## config.mk

```make
export PLATFORM = ihp-sg13g2
export DESIGN_NAME = mem_request_scheduler
export DESIGN_NICKNAME = d
export VERILOG_FILES = /design/src/rtl/mem_request_scheduler.sv
export SDC_FILE = /design/constraint.sdc
export NUM_CORES = 1
export LEC_CHECK = 0
export ABC_AREA = 1
export BUFFER_PORTS_ARGS = -buffer_cell sg13g2_buf_2
export CORE_AREA = 20 20 134 194
export DETAILED_ROUTE_END_ITERATION = 10
export DIE_AREA = 0 0 154 214
export PLACE_DENSITY = 0.82
export SLEW_MARGIN = 20
export SYNTH_ARGS = -nofsm -noshare
export SYNTH_HDL_FRONTEND = slang
export SYNTH_SLANG_ARGS = --single-unit
```

## constraint.sdc

```tcl
create_clock -name clk -period 1.25 [get_ports clk]
set_input_delay 0.0625 -clock clk [delete_from_list [all_inputs] [get_ports clk]]
set_output_delay 0.0625 -clock clk [all_outputs]
set_load 0.02 [all_outputs]
```

## src/rtl/mem_request_scheduler.sv

```systemverilog
// mem_request_scheduler
// Shares one memory port between VGA, audio and CPU requesters on the
// SDRAM clock domain. It uses fixed priority VGA > audio > CPU. A CPU that
// has waited too long is promoted to the top. The owner keeps the port for
// its whole burst. A watchdog aborts a transaction whose back end stops
// acknowledging.
//
// Handshake: a requester holds *_cs high until it sees the port granted
// (owner shows its code). The back end raises mem_ack for exactly one cycle
// per word while mem_cs is high. That same cycle the owner's *_ack is high
// combinationally and *_dout carries the word. After the last word,
// mem_cs is low for at least two cycles before the next grant.
module mem_request_scheduler #(
    parameter int         STARVE_LIMIT = 64,
    parameter int         TIMEOUT      = 1024,
    parameter logic [1:0] AUDIO_ACC    = 2'b10
) (
    input  logic        clk,
    input  logic        res_n,

    input  logic [31:0] vga_addr,
    input  logic        vga_cs,
    input  logic [1:0]  vga_acc,
    input  logic [8:0]  vga_burst,
    output logic [31:0] vga_dout,
    output logic        vga_ack,

    input  logic [31:0] audio_addr,
    input  logic        audio_cs,
    output logic [31:0] audio_dout,
    output logic        audio_ack,

    input  logic [31:0] cpu_addr,
    input  logic        cpu_cs,
    input  logic        cpu_wr,
    input  logic [1:0]  cpu_acc,
    input  logic [8:0]  cpu_burst,
    input  logic [31:0] cpu_din,
    input  logic        cpu_lsb_mask_en,
    output logic [31:0] cpu_dout,
    output logic        cpu_ack,

    output logic [31:0] mem_addr,
    output logic        mem_cs,
    output logic        mem_wr,
    output logic [1:0]  mem_acc,
    output logic [8:0]  mem_burst,
    output logic [31:0] mem_din,
    output logic        mem_lsb_mask_en,
    input  logic [31:0] mem_dout,
    input  logic        mem_ack,

    output logic [1:0]  owner,
    output logic        timeout_err,
    input  logic        err_clr,

    output logic [1:0]  state_dbg
);

    localparam int STARVE_W = $clog2(STARVE_LIMIT) + 1;
    localparam int WDOG_W   = $clog2(TIMEOUT) + 1;

    localparam logic [STARVE_W-1:0] STARVE_THRESH = STARVE_W'(STARVE_LIMIT);
    localparam logic [STARVE_W-1:0] STARVE_MAX    = {STARVE_W{1'b1}};
    localparam logic [WDOG_W-1:0]   WDOG_LAST     = WDOG_W'(TIMEOUT - 1);

    localparam logic [1:0] OWN_NONE  = 2'b00;
    localparam logic [1:0] OWN_VGA   = 2'b01;
    localparam logic [1:0] OWN_AUDIO = 2'b10;
    localparam logic [1:0] OWN_CPU   = 2'b11;

    typedef enum logic [1:0] {
        ST_IDLE    = 2'd0,
        ST_BUSY    = 2'd1,
        ST_RELEASE = 2'd2
    } state_t;

    state_t                state;
    logic [8:0]            remaining;
    logic [WDOG_W-1:0]     wdog;
    logic [STARVE_W-1:0]   starve_cnt;
    logic                  abort_pulse;
    logic [1:0]            sel_owner;
    logic                  cpu_starved;
    logic                  abort_now;
    logic                  ack_live;

    // A burst field of zero still moves one word.
    function automatic logic [8:0] burst_words(input logic [8:0] b);
        return (b == 9'd0) ? 9'd1 : b;
    endfunction

    assign cpu_starved = cpu_cs && (starve_cnt >= STARVE_THRESH);

    // Pick the requester that would win if the port were free this cycle.
    always_comb begin
        sel_owner = OWN_NONE;
        if (cpu_starved) begin
            sel_owner = OWN_CPU;
        end else if (vga_cs) begin
            sel_owner = OWN_VGA;
        end else if (audio_cs) begin
            sel_owner = OWN_AUDIO;
        end else if (cpu_cs) begin
            sel_owner = OWN_CPU;
        end
    end

    // The watchdog fires on the last silent cycle, not on a cycle that acks.
    assign abort_now = (state == ST_BUSY) && !mem_ack && (wdog == WDOG_LAST);

    // Acks pass through with zero latency while busy. An abort produces one
    // synthetic ack during the release cycle, while owner is still valid.
    assign ack_live  = ((state == ST_BUSY) && mem_ack) || abort_pulse;
    assign vga_ack   = ack_live && (owner == OWN_VGA);
    assign audio_ack = ack_live && (owner == OWN_AUDIO);
    assign cpu_ack   = ack_live && (owner == OWN_CPU);

    assign vga_dout   = abort_pulse ? 32'd0 : mem_dout;
    assign audio_dout = abort_pulse ? 32'd0 : mem_dout;
    assign cpu_dout   = abort_pulse ? 32'd0 : mem_dout;

    // Write data stays live so the CPU can present a new word after each ack.
    assign mem_din = (owner == OWN_CPU) ? cpu_din : 32'd0;

    assign state_dbg = state;

    // Main sequencer: grant, burst ownership, watchdog abort and release gap.
    always_ff @(posedge clk or negedge res_n) begin
        if (!res_n) begin
            state           <= ST_IDLE;
            owner           <= OWN_NONE;
            mem_addr        <= 32'd0;
            mem_cs          <= 1'b0;
            mem_wr          <= 1'b0;
            mem_acc         <= 2'b00;
            mem_burst       <= 9'd0;
            mem_lsb_mask_en <= 1'b0;
            remaining       <= 9'd0;
            wdog            <= '0;
            abort_pulse     <= 1'b0;
        end else begin
            abort_pulse <= 1'b0;
            case (state)
                ST_IDLE: begin
                    if (sel_owner != OWN_NONE) begin
                        owner  <= sel_owner;
                        mem_cs <= 1'b1;
                        wdog   <= '0;
                        state  <= ST_BUSY;
                        case (sel_owner)
                            OWN_VGA: begin
                                mem_addr        <= vga_addr;
                                mem_wr          <= 1'b0;
                                mem_acc         <= vga_acc;
                                mem_burst       <= vga_burst;
                                mem_lsb_mask_en <= 1'b0;
                                remaining       <= burst_words(vga_burst);
                            end
                            OWN_AUDIO: begin
                                mem_addr        <= audio_addr;
                                mem_wr          <= 1'b0;
                                mem_acc         <= AUDIO_ACC;
                                mem_burst       <= 9'd1;
                                mem_lsb_mask_en <= 1'b0;
                                remaining       <= 9'd1;
                            end
                            OWN_CPU: begin
                                mem_addr        <= cpu_addr;
                                mem_wr          <= cpu_wr;
                                mem_acc         <= cpu_acc;
                                mem_burst       <= cpu_burst;
                                mem_lsb_mask_en <= cpu_lsb_mask_en;
                                remaining       <= burst_words(cpu_burst);
                            end
                            default: begin
                            end
                        endcase
                    end
                end
                ST_BUSY: begin
                    if (mem_ack) begin
                        wdog <= '0;
                        if (remaining == 9'd1) begin
                            remaining <= 9'd0;
                            mem_cs    <= 1'b0;
                            state     <= ST_RELEASE;
                        end else begin
                            remaining <= remaining - 9'd1;
                        end
                    end else if (abort_now) begin
                        mem_cs      <= 1'b0;
                        abort_pulse <= 1'b1;
                        wdog        <= '0;
                        state       <= ST_RELEASE;
                    end else begin
                        wdog <= wdog + 1'b1;
                    end
                end
                ST_RELEASE: begin
                    // Requests are not looked at here, so a stale cs is not re-granted.
                    owner <= OWN_NONE;
                    state <= ST_IDLE;
                end
                default: begin
                    owner  <= OWN_NONE;
                    mem_cs <= 1'b0;
                    state  <= ST_IDLE;
                end
            endcase
        end
    end

    // CPU aging: counts cycles the CPU waits while the port belongs to someone else.
    always_ff @(posedge clk or negedge res_n) begin
        if (!res_n) begin
            starve_cnt <= '0;
        end else if (state == ST_IDLE) begin
            if ((sel_owner == OWN_CPU) || !cpu_cs) begin
                starve_cnt <= '0;
            end else if (starve_cnt != STARVE_MAX) begin
                starve_cnt <= starve_cnt + 1'b1;
            end
        end else if (cpu_cs && (owner != OWN_CPU) && (starve_cnt != STARVE_MAX)) begin
            starve_cnt <= starve_cnt + 1'b1;
        end
    end

    // Sticky abort flag. A new abort takes precedence over a clear in the same cycle.
    always_ff @(posedge clk or negedge res_n) begin
        if (!res_n) begin
            timeout_err <= 1'b0;
        end else if (abort_now) begin
            timeout_err <= 1'b1;
        end else if (err_clr) begin
            timeout_err <= 1'b0;
        end
    end

endmodule

```

==> flow_summary.ini, run 1 <==
[run_status]
status = finished, violations left
violations = fanout limit

[min_path]
hp-start = audio_addr[22]
worstHoldPathCells = 3
hold_end = mem_addr[22]$_DFFE_PN0P_
hold_class = in2reg

[finish]
regArea_mm2 = 0.00388
fin_nets = 1250
areaGrowthSynthToFinish_pct = 65.6
nFillCells = 815
fin_cells = 1058
multiInputGateArea_mm2 = 0.00347
n_antenna_cell = 0
drive_gt1_share_pct = 43.5

[grt]
grt_pass1_wl_mm = 48.3
grt_max_degree = 17
grtUsageTotal_pct = 13.5
antenna_found_initial = 0
overflow = 0
first_global_vias = 6139

[sta]
hold_ws_ps = 15.7
period_minus_slack_ps = 1240
finalSetupViolCount = 0
finalHoldViolCount = 0
fmax_mhz = 804
fin_skew_ps = 9.25
rsz0062_at_grt = yes
fanout_violations = 1
slew_headroom_pct = 90.2
tightestPinTransition_ps = 245
fin_crit_sh_pct = 99.5
drv_slew = 0

[synthesis]
synth_largest_area_cell = dfrbpq_1
yosysSeqAreaShare_pct = 46.0
avgSynthCellArea_um2 = 13.9
synth.most_common_cell = buf_1
synthDominantCellAreaShare_pct = 46.0
synth_top_flop_cell = dfrbpq_1
synthesis.nets = 797
syn_area_mm2 = 0.00841
ys_top_cells_by_area = dfrbpq_1, nor2b_1, buf_1
synth.distinct_cells = 27
synth_seq_cells = 79
ys_warn_count = 1
synthTopCellsByCount = buf_1, dfrbpq_1, nand2_1, inv_1, nor2b_1
synthCells = 606

[clocking]
cts_buffers = 17
cts_tree = built
clock_tree.buffer_depth = 2
clkSinkCount = 79
clk_latency_ps = 290
cts_max_level = 4
clk_pin_slew_worst_paths_ps = 30
cts_root_buf = buf_8

[placement]
gp_congestion = 0.679
dp.cells = 961
dp.final_hpwl_mm = 24.7
port_buffers = 372

[routing]
drc = 0
wl_metal2_mm = 15.7
dr_wl_metal3_mm = 16.9
antenna_left = 0
drt_wl_total_mm = 37.2
metal4RoutedLength_mm = 4.45
drtPass1Iterations = 6
post_drt_via_cell_ratio = 6.17
wl_per_cell_um = 35.1
vias = 6526
drt-initial-drc-count = 672

[die]
boundaryPins = 373
die_w_um = 154
start_util_pct = 43.5
nWellTaps = 0
fp.coreArea_mm2 = 0.0194
die_y_um = 214
rows = 45
die_area_mm2 = 0.0330

[setup_path]
cp.required_ps = 1390
crit_fanout = 8
cp-end-kind = register
arrival_ps = 1380
ff2ff_setup_slack_ps = 6
reg2reg_to = mem_addr[9]$_DFFE_PN0P_
criticalPathCategory = reg2reg
reg2reg_from = starve_cnt[6]$_DFFE_PN0P_
reg2regPathDepth = 7
cp-start-kind = register

[power]
ir_drop_mv = 42.6
leakagePower_nw = 489
power.density_mw_per_mm2 = 934

[job]
maxCapViolations = 0
==> what timing repair did <==
item	CTS	global route
cloned	0	0
hold buffers	62	0
hold endpoints to repair	36	0
endpoints found under the setup margin	15	95
setup buffers	0	17
gates resized for setup	8	33
pin swaps	0	16
==> flip-flops by register name, summed over array words and instances (netlist names), 2 cells and up <==
| register | count |
|---|---|
| remaining | 9 |
| mem_burst | 9 |
| owner | 2 |
| starve_cnt | 7 |
| mem_acc | 2 |
| mem_addr | 32 |
| state_dbg | 2 |
| wdog | 11 |
==> cell families (layout without fill, tap and decap cells) <==
logic type	Yosys count	count (layout)	synth area share (%)
XOR/XNOR	6	6	1.04
AO/OA/AOI/OAI	144	144	18.4
buffers and inverters	167	619	13.6
AND/OR/NAND/NOR	210	210	21.0
flip-flops	79	79	46.0
==> stage by stage <==
step	cell area (um2)	power [mW]	TNS, ps	setup slack, ps	util (%)
finish	13900	13.0	0	5.96	71.9
CTS	13600	12.3	0	5.13	70.4
detailed placement	11800	9.46	-11.6	-7.25	61.1
global route	13900	13.5	-797	-64.5	71.9
global placement	11800	9.36	0	55.9	61.1
floorplan	8410	7.54	0	159	-
==> final cells by class <==
type | instances | area share, %
timing repair buffer | 531 | 38.9
sequential | 79 | 27.9
multi-input combinational | 360 | 24.9
clock buffer | 17 | 5.38
inverter | 70 | 2.84
clock inverter | 1 | 0.0391
==> critical path, cell delays in order (launching register included) <==
cell	delay [ps]
dfrbpq_2	190
o21ai_1	90
and2_2	150
buf_4	140
buf_8	100
buf_1	120
a22oi_1	120
o21ai_1	170
==> power by group <==
group / total [mW] / switching (mW) / internal [mW]
Clock: 2.75 / 0.835 / 1.91
Combinational: 4.87 / 2.99 / 1.88
Sequential: 5.38 / 0.506 / 4.88
Total: 13.0 / 4.33 / 8.67
==> worst max-delay path by stage <==
| stage | slack, ps | startpoint | endpoint | depth (start not counted) |
|---|---|---|---|---|
| finish | 6 | starve_cnt[6]$_DFFE_PN0P_ | mem_addr[9]$_DFFE_PN0P_ | 7 |
| global route | -60 | wdog[1]$_DFFE_PN0P_ | wdog[8]$_DFFE_PN0P_ | 10 |
| CTS | 5 | owner[1]$_DFFE_PN0P_ | mem_din[5] | 6 |
| detailed placement | -7 | starve_cnt[0]$_DFFE_PN0P_ | starve_cnt[1]$_DFFE_PN0P_ | 11 |
| global placement | 60 | starve_cnt[2]$_DFFE_PN0P_ | starve_cnt[1]$_DFFE_PN0P_ | 11 |
| floorplan | 160 | state_dbg[0]$_DFFE_PN0P_ | remaining[1]$_DFFE_PN0P_ | 10 |
==> routing by layer <==
layer   up-vias  GRT usage, %  part of all wire [%]
Metal5        -        0.0968                  0.33
Metal1     2940             -                     -
Metal2     2994          31.4                    42
Metal4       22          2.12                    12
Metal3      570          21.9                    46
==> cells in the final DEF (no fill, tap or decap), drive strengths merged <==
cell / netlist / routed
a21o: 1 / 1
a21oi: 33 / 33
a221oi: 29 / 29
a22oi: 45 / 45
and2: 1 / 1
buf: 97 / 486
dfrbpq: 79 / 79
dlygate4sd3: 0 / 62
inv: 70 / 71
nand2: 71 / 71
nand2b: 5 / 5
nand3: 12 / 12
nand4: 4 / 4
nor2: 39 / 39
nor2b: 66 / 66
nor3: 6 / 6
nor4: 5 / 5
o21ai: 36 / 36
or3: 1 / 1
xnor2: 5 / 5
xor2: 1 / 1
(Power assumes the default switching activity.)
==> run 2: changes to the inputs <==
- ABC_AREA: 1 -> default
- CORE_AREA: 20 20 134 194 -> 20 20 137 198
- DIE_AREA: 0 0 154 214 -> 0 0 157 218
- PLACE_DENSITY: 0.82 -> 0.81
==> flow_summary.ini, run 2 <==
[power]
pwr-share-clk_pct = 21.4
switching_power_mw = 4.18
internal_power_mw = 8.72
leakagePower_nw = 530
swShare_pct = 32.4
pwr-share-seq_pct = 41.5
p_total_mw = 12.9
comb_power_share_pct = 37.1
ir_drop_mv = 12.1
power.density_mw_per_mm2 = 897

[setup_path]
arrival_ps = 1330
cp-end-kind = register
crit_fanout = 8
reg2regPathDepth = 7
criticalPathCategory = reg2reg
cp.required_ps = 1400
cp-start-kind = register

[sta]
fin_skew_ps = 4.63
fmax_mhz = 849
drv_slew = 0
fin_crit_sh_pct = 94.2
finalSetupViolCount = 0
period_minus_slack_ps = 1180
setup_tns_ps = 0
slew_headroom_pct = 89.8
tightestPinTransition_ps = 257
finalHoldViolCount = 0
fanout_violations = 1

[clocking]
cts_root_buf = buf_8
clkSinkCount = 79
clock_tree.buffer_depth = 2
cts_tree = built
clk_latency_ps = 290
cts_buffers = 17
clk_pin_slew_worst_paths_ps = 30
cts_max_level = 4

[routing]
drc = 0
drtPass1Iterations = 5
vias = 6725
drt-initial-drc-count = 646
drt_wl_total_mm = 37.9
wl_per_cell_um = 34.8
antenna_left = 0
post_drt_via_cell_ratio = 6.16

[finish]
final_area_mm2 = 0.0144
nFillCells = 840
largest_register = mem_addr
largest_reg_flops = 32
top_regs = mem_addr: 32 flops, wdog: 11 flops
finalCoreUtilization_pct = 70.9
regArea_mm2 = 0.00388
fin_nets = 1283
final_cell_mix = buf_2, dlygate4sd3_1, dfrbpq_1
n_antenna_cell = 0
layout_commonest_cell = buf_2
multiInputGateArea_mm2 = 0.00372
drive_gt1_share_pct = 39.9
areaGrowthSynthToFinish_pct = 63.1

[run_status]
status = finished, violations left
violations = fanout limit

[synthesis]
syn_area_mm2 = 0.00882
synth.distinct_cells = 30
avgSynthCellArea_um2 = 14.1
synthTopCellsByCount = dfrbpq_1, buf_1, a22oi_1, o21ai_1, a21oi_1
ys_warn_count = 1
synthDominantCellAreaShare_pct = 43.9
synth_top_flop_cell = dfrbpq_1
synthesis.nets = 816
yosysSeqAreaShare_pct = 43.9
synthCells = 625
synth.most_common_cell = dfrbpq_1
synth_seq_cells = 79
synth_largest_area_cell = dfrbpq_1
ys_top_cells_by_area = dfrbpq_1, a22oi_1, buf_1

[grt]
first_global_vias = 6291
antenna_found_initial = 0
grt_pass1_wl_mm = 51.8
grtUsageTotal_pct = 14.0
overflow = 0
grt_max_degree = 17

[die]
die_w_um = 157
nWellTaps = 0
die_y_um = 218
die_area_mm2 = 0.0342
boundaryPins = 373
fp.coreArea_mm2 = 0.0203
start_util_pct = 43.5
rows = 46

[placement]
dp.final_hpwl_mm = 25.3
place_area_mm2 = 0.0119
gp_congestion = 0.638
port_buffers = 372

[min_path]
hold_class = in2reg
worstHoldPathCells = 3

[job]
maxCapViolations = 0
[run 2: cell count changes in the layout (fill, tap and decap cells not counted), moves of 9 or more]
cell / delta
and2_1: +42
nand2_1: -34
nor2b_1: -34
dlygate4sd3_1: +32
a22oi_1: +25
a221oi_1: -21
a21oi_1: +19
o21ai_1: +19
inv_1: -18
nor2_2: -11
or2_1: +9
[run 2: path summary, 6_finish.rpt]
kind,from,to,slack [ps]
min reg2reg,wdog[10]$_DFFE_PN0P_,wdog[10]$_DFFE_PN0P_,270
min,mem_ack,state_dbg[1]$_DFFE_PN0P_,30
max reg2reg,starve_cnt[6]$_DFFE_PN0P_,mem_addr[1]$_DFFE_PN0P_,70
max,starve_cnt[6]$_DFFE_PN0P_,mem_addr[1]$_DFFE_PN0P_,70
max in group asynchronous,res_n,mem_addr[4]$_DFFE_PN0P_,360
min in group asynchronous,res_n,mem_addr[15]$_DFFE_PN0P_,390
[run 2: final cells by class]
type | instances | area share, %
clock buffers | 17 | 5.21
clock inverters | 1 | 0.0378
inverters | 47 | 1.79
multi-input cells | 387 | 25.9
flip-flops and latches | 79 | 27.0
repair buffers | 560 | 40.1
[run 2: power by group through the flow]
| stage | clock network, mW | registers [mW] | logic (mW) |
|---|---|---|---|
| CTS | 2.74 | 5.24 | 4.37 |
| finish | 2.76 | 5.35 | 4.79 |
| global placement | 0 | 5.26 | 4.05 |
| global route | 2.86 | 5.42 | 5.12 |
| detailed placement | 0 | 5.27 | 4.11 |
| floorplan | 0 | 5.55 | 2.20 |
[run 2: repair_timing]
action,4_1_cts,5_1_grt
setup endpoints to repair,24,69
gates resized for setup,8,21
hold endpoints to repair,39,1
gates cloned,0,0
hold buffers,94,1
setup buffers,4,13
pin swaps,2,6
[run 2: critical path, cell delays in order (launching register included)]
cell,delay [ps]
dfrbpq_1,190
and2_1,150
a21oi_2,100
buf_8,100
buf_2,120
buf_2,150
a22oi_1,110
a22oi_1,110
[run 2: routing by layer]
| metal | vias up | GRT usage [%] | share of wire, % | routed length, um |
|---|---|---|---|---|
| Metal1 | 3077 | - | - | - |
| Metal2 | 3133 | 32.2 | 41 | 15500 |
| Metal3 | 501 | 22.5 | 48 | 18200 |
| Metal4 | 14 | 2.23 | 11 | 4130 |
| Metal5 | - | 0.0952 | 0.40 | 150 |
[run 2: metrics by stage]
step / hold slack [ps] / instances / worst slack [ps]
floorplan: 145 / 625 / 166
global placement: 243 / 962 / 120
detailed placement: 251 / 962 / 75.0
CTS: 0.447 / 1078 / 3.34
global route: 25.2 / 1091 / -2.42
finish: 33.0 / 1091 / 72.0
[run 2: logic make-up after synthesis]
group / Yosys count / synth area share [%]
AND/OR/NAND/NOR: 193 / 19.5
AO/OA/AOI/OAI: 192 / 22.0
multiplexers: 2 / 0.411
flip-flops: 79 / 43.9
buffers and inverters: 159 / 14.2
==> run 3: changes to the inputs <==
- CTS_CLUSTER_SIZE: default -> 6
- PLACE_DENSITY: 0.81 -> default
- PLACE_DENSITY_LB_ADDON: default -> 0.15
==> flow_summary.ini, run 3 (synthesis results as in run 2) <==
[run_status]
status = finished, violations left
violations = fanout limit

[setup_path]
cp-end-kind = register
worst-path-buf-inv = 2
path_cells = and2_1, a21oi_2, buf_2, buf_2, a22oi_1, a22oi_1
arrival_ps = 1350
reg2reg_from = starve_cnt[6]$_DFFE_PN0P_
cpLargestDelayFamily = compound AO/OA/AOI/OAI gates
critPathMaxStageDelay_ps = 190
crit_slowest_cell = dfrbpq_1
cp.required_ps = 1400
cp-start-kind = register
crit_start = starve_cnt[6]$_DFFE_PN0P_
crit_fanout = 8
criticalPathCategory = reg2reg

[placement]
dp.final_hpwl_mm = 25.8
dp.cells = 974
gp_congestion = 0.646
port_buffers = 372

[grt]
grt_max_degree = 17
first_global_vias = 6509
overflow = 0
grt_pass1_wl_mm = 50.4
antenna_found_initial = 0
grtUsageTotal_pct = 13.4

[routing]
drt-initial-drc-count = 487
drt_wl_total_mm = 35.7
top_layer = Metal5
wl_per_cell_um = 32.8
vias = 6602
post_drt_via_cell_ratio = 6.07
wl_metal2_mm = 15.7
metal4RoutedLength_mm = 2.60
drtPass1Iterations = 5
dr_wl_metal3_mm = 17.2
antenna_left = 0
drc = 0

[sta]
fin_crit_sh_pct = 95.5
fanout_violations = 1
fin_skew_ps = 8.14
fmax_mhz = 838
rsz0062_at_grt = no
finalHoldViolCount = 0
tightestPinTransition_ps = 296
finalSetupViolCount = 0
drv_slew = 0
period_minus_slack_ps = 1190
setup_tns_ps = 0
slew_headroom_pct = 88.2

[clocking]
clock_tree.buffer_depth = 2
cts_buffers = 17
cts_tree = built
clk_latency_ps = 300
clkSinkCount = 79
clk_pin_slew_worst_paths_ps = 30
cts_root_buf = buf_8
cts_max_level = 4

[die]
rows = 46
start_util_pct = 43.5
die_w_um = 157
boundaryPins = 373
nWellTaps = 0
die_area_mm2 = 0.0342
fp.coreArea_mm2 = 0.0203
die_y_um = 218

[finish]
layout_commonest_cell = buf_2
nFillCells = 899
largest_reg_flops = 32
drive_gt1_share_pct = 39.2
top_regs = mem_addr: 32 flops, wdog: 11 flops
areaGrowthSynthToFinish_pct = 61.8
fin_nets = 1280
largest_register = mem_addr
finalCoreUtilization_pct = 70.4
final_cell_mix = buf_2, dlygate4sd3_1, dfrbpq_1
fin_cells = 1088
n_antenna_cell = 0

[min_path]
hp-start = cpu_burst[0]
hold_class = in2reg

[power]
power.density_mw_per_mm2 = 896
ir_drop_mv = 34.1
leakagePower_nw = 522
p_total_mw = 12.8

[job]
maxCapViolations = 0
run 3: changes by cell type in the layout (fill, tap and decap cells not counted), moves of 2 or more:
cell           delta
dlygate4sd3_1     -4
nor2b_1           +2
buf_4             -2
buf_1             +8
nor2b_2           -2
buf_2             -3
run 3: metrics by stage:
stage	hold slack, ps	cell area, um2	setup slack, ps
floorplan	145	8820	166
global placement	240	12000	113
detailed placement	255	12000	-48.6
CTS	0.101	14200	4.01
global route	9.80	14300	0.538
finish	18.3	14300	56.5
run 3: path summary, 6_finish.rpt:
kind	end	slack, ps	cells after the start
max in group asynchronous	mem_addr[3]$_DFFE_PN0P_	430	4
max	mem_addr[0]$_DFFE_PN0P_	60	6
max reg2reg	mem_addr[0]$_DFFE_PN0P_	60	6
min	mem_burst[0]$_DFFE_PN0P_	20	3
min in group asynchronous	mem_addr[13]$_DFFE_PN0P_	350	2
min reg2reg	wdog[10]$_DFFE_PN0P_	270	2
run 3: final cells by class:
cell class / count / area, um2 / area share (%)
flip-flops and latches: 79 / 3880 / 27.1
clock inverters: 1 / 5.44 / 0.0381
clock buffers: 17 / 749 / 5.25
repair buffers: 557 / 5670 / 39.7
multi-input cells: 387 / 3720 / 26.1
inverters: 47 / 258 / 1.80
run 3: tightest hold or removal path: cells and delay by family:
kind	cells	cell delay [ps]
buffers and inverters	1	60
AO/OA/AOI/OAI	2	150
run 3: timing repair:
item | 4_1_cts | 5_1_grt
hold buffers | 90 | 0
resized for setup | 7 | 13
endpoints found under the hold margin | 39 | 0
setup endpoints to repair | 19 | 46
gates cloned | 0 | 0
pin swaps | 1 | 2
setup buffers | 1 | 5
run 3: per-layer routing:
metal   vias up  track usage (%)
Metal5        -           0.0740
Metal4       16            0.773
Metal3      424             22.3
Metal2     3089             31.5
Metal1     3073                -
run 3: report_power, final:
part / internal [mW] / switching [mW]
clock: 1.92 / 0.827
combinational: 2.00 / 2.77
sequential: 4.80 / 0.471
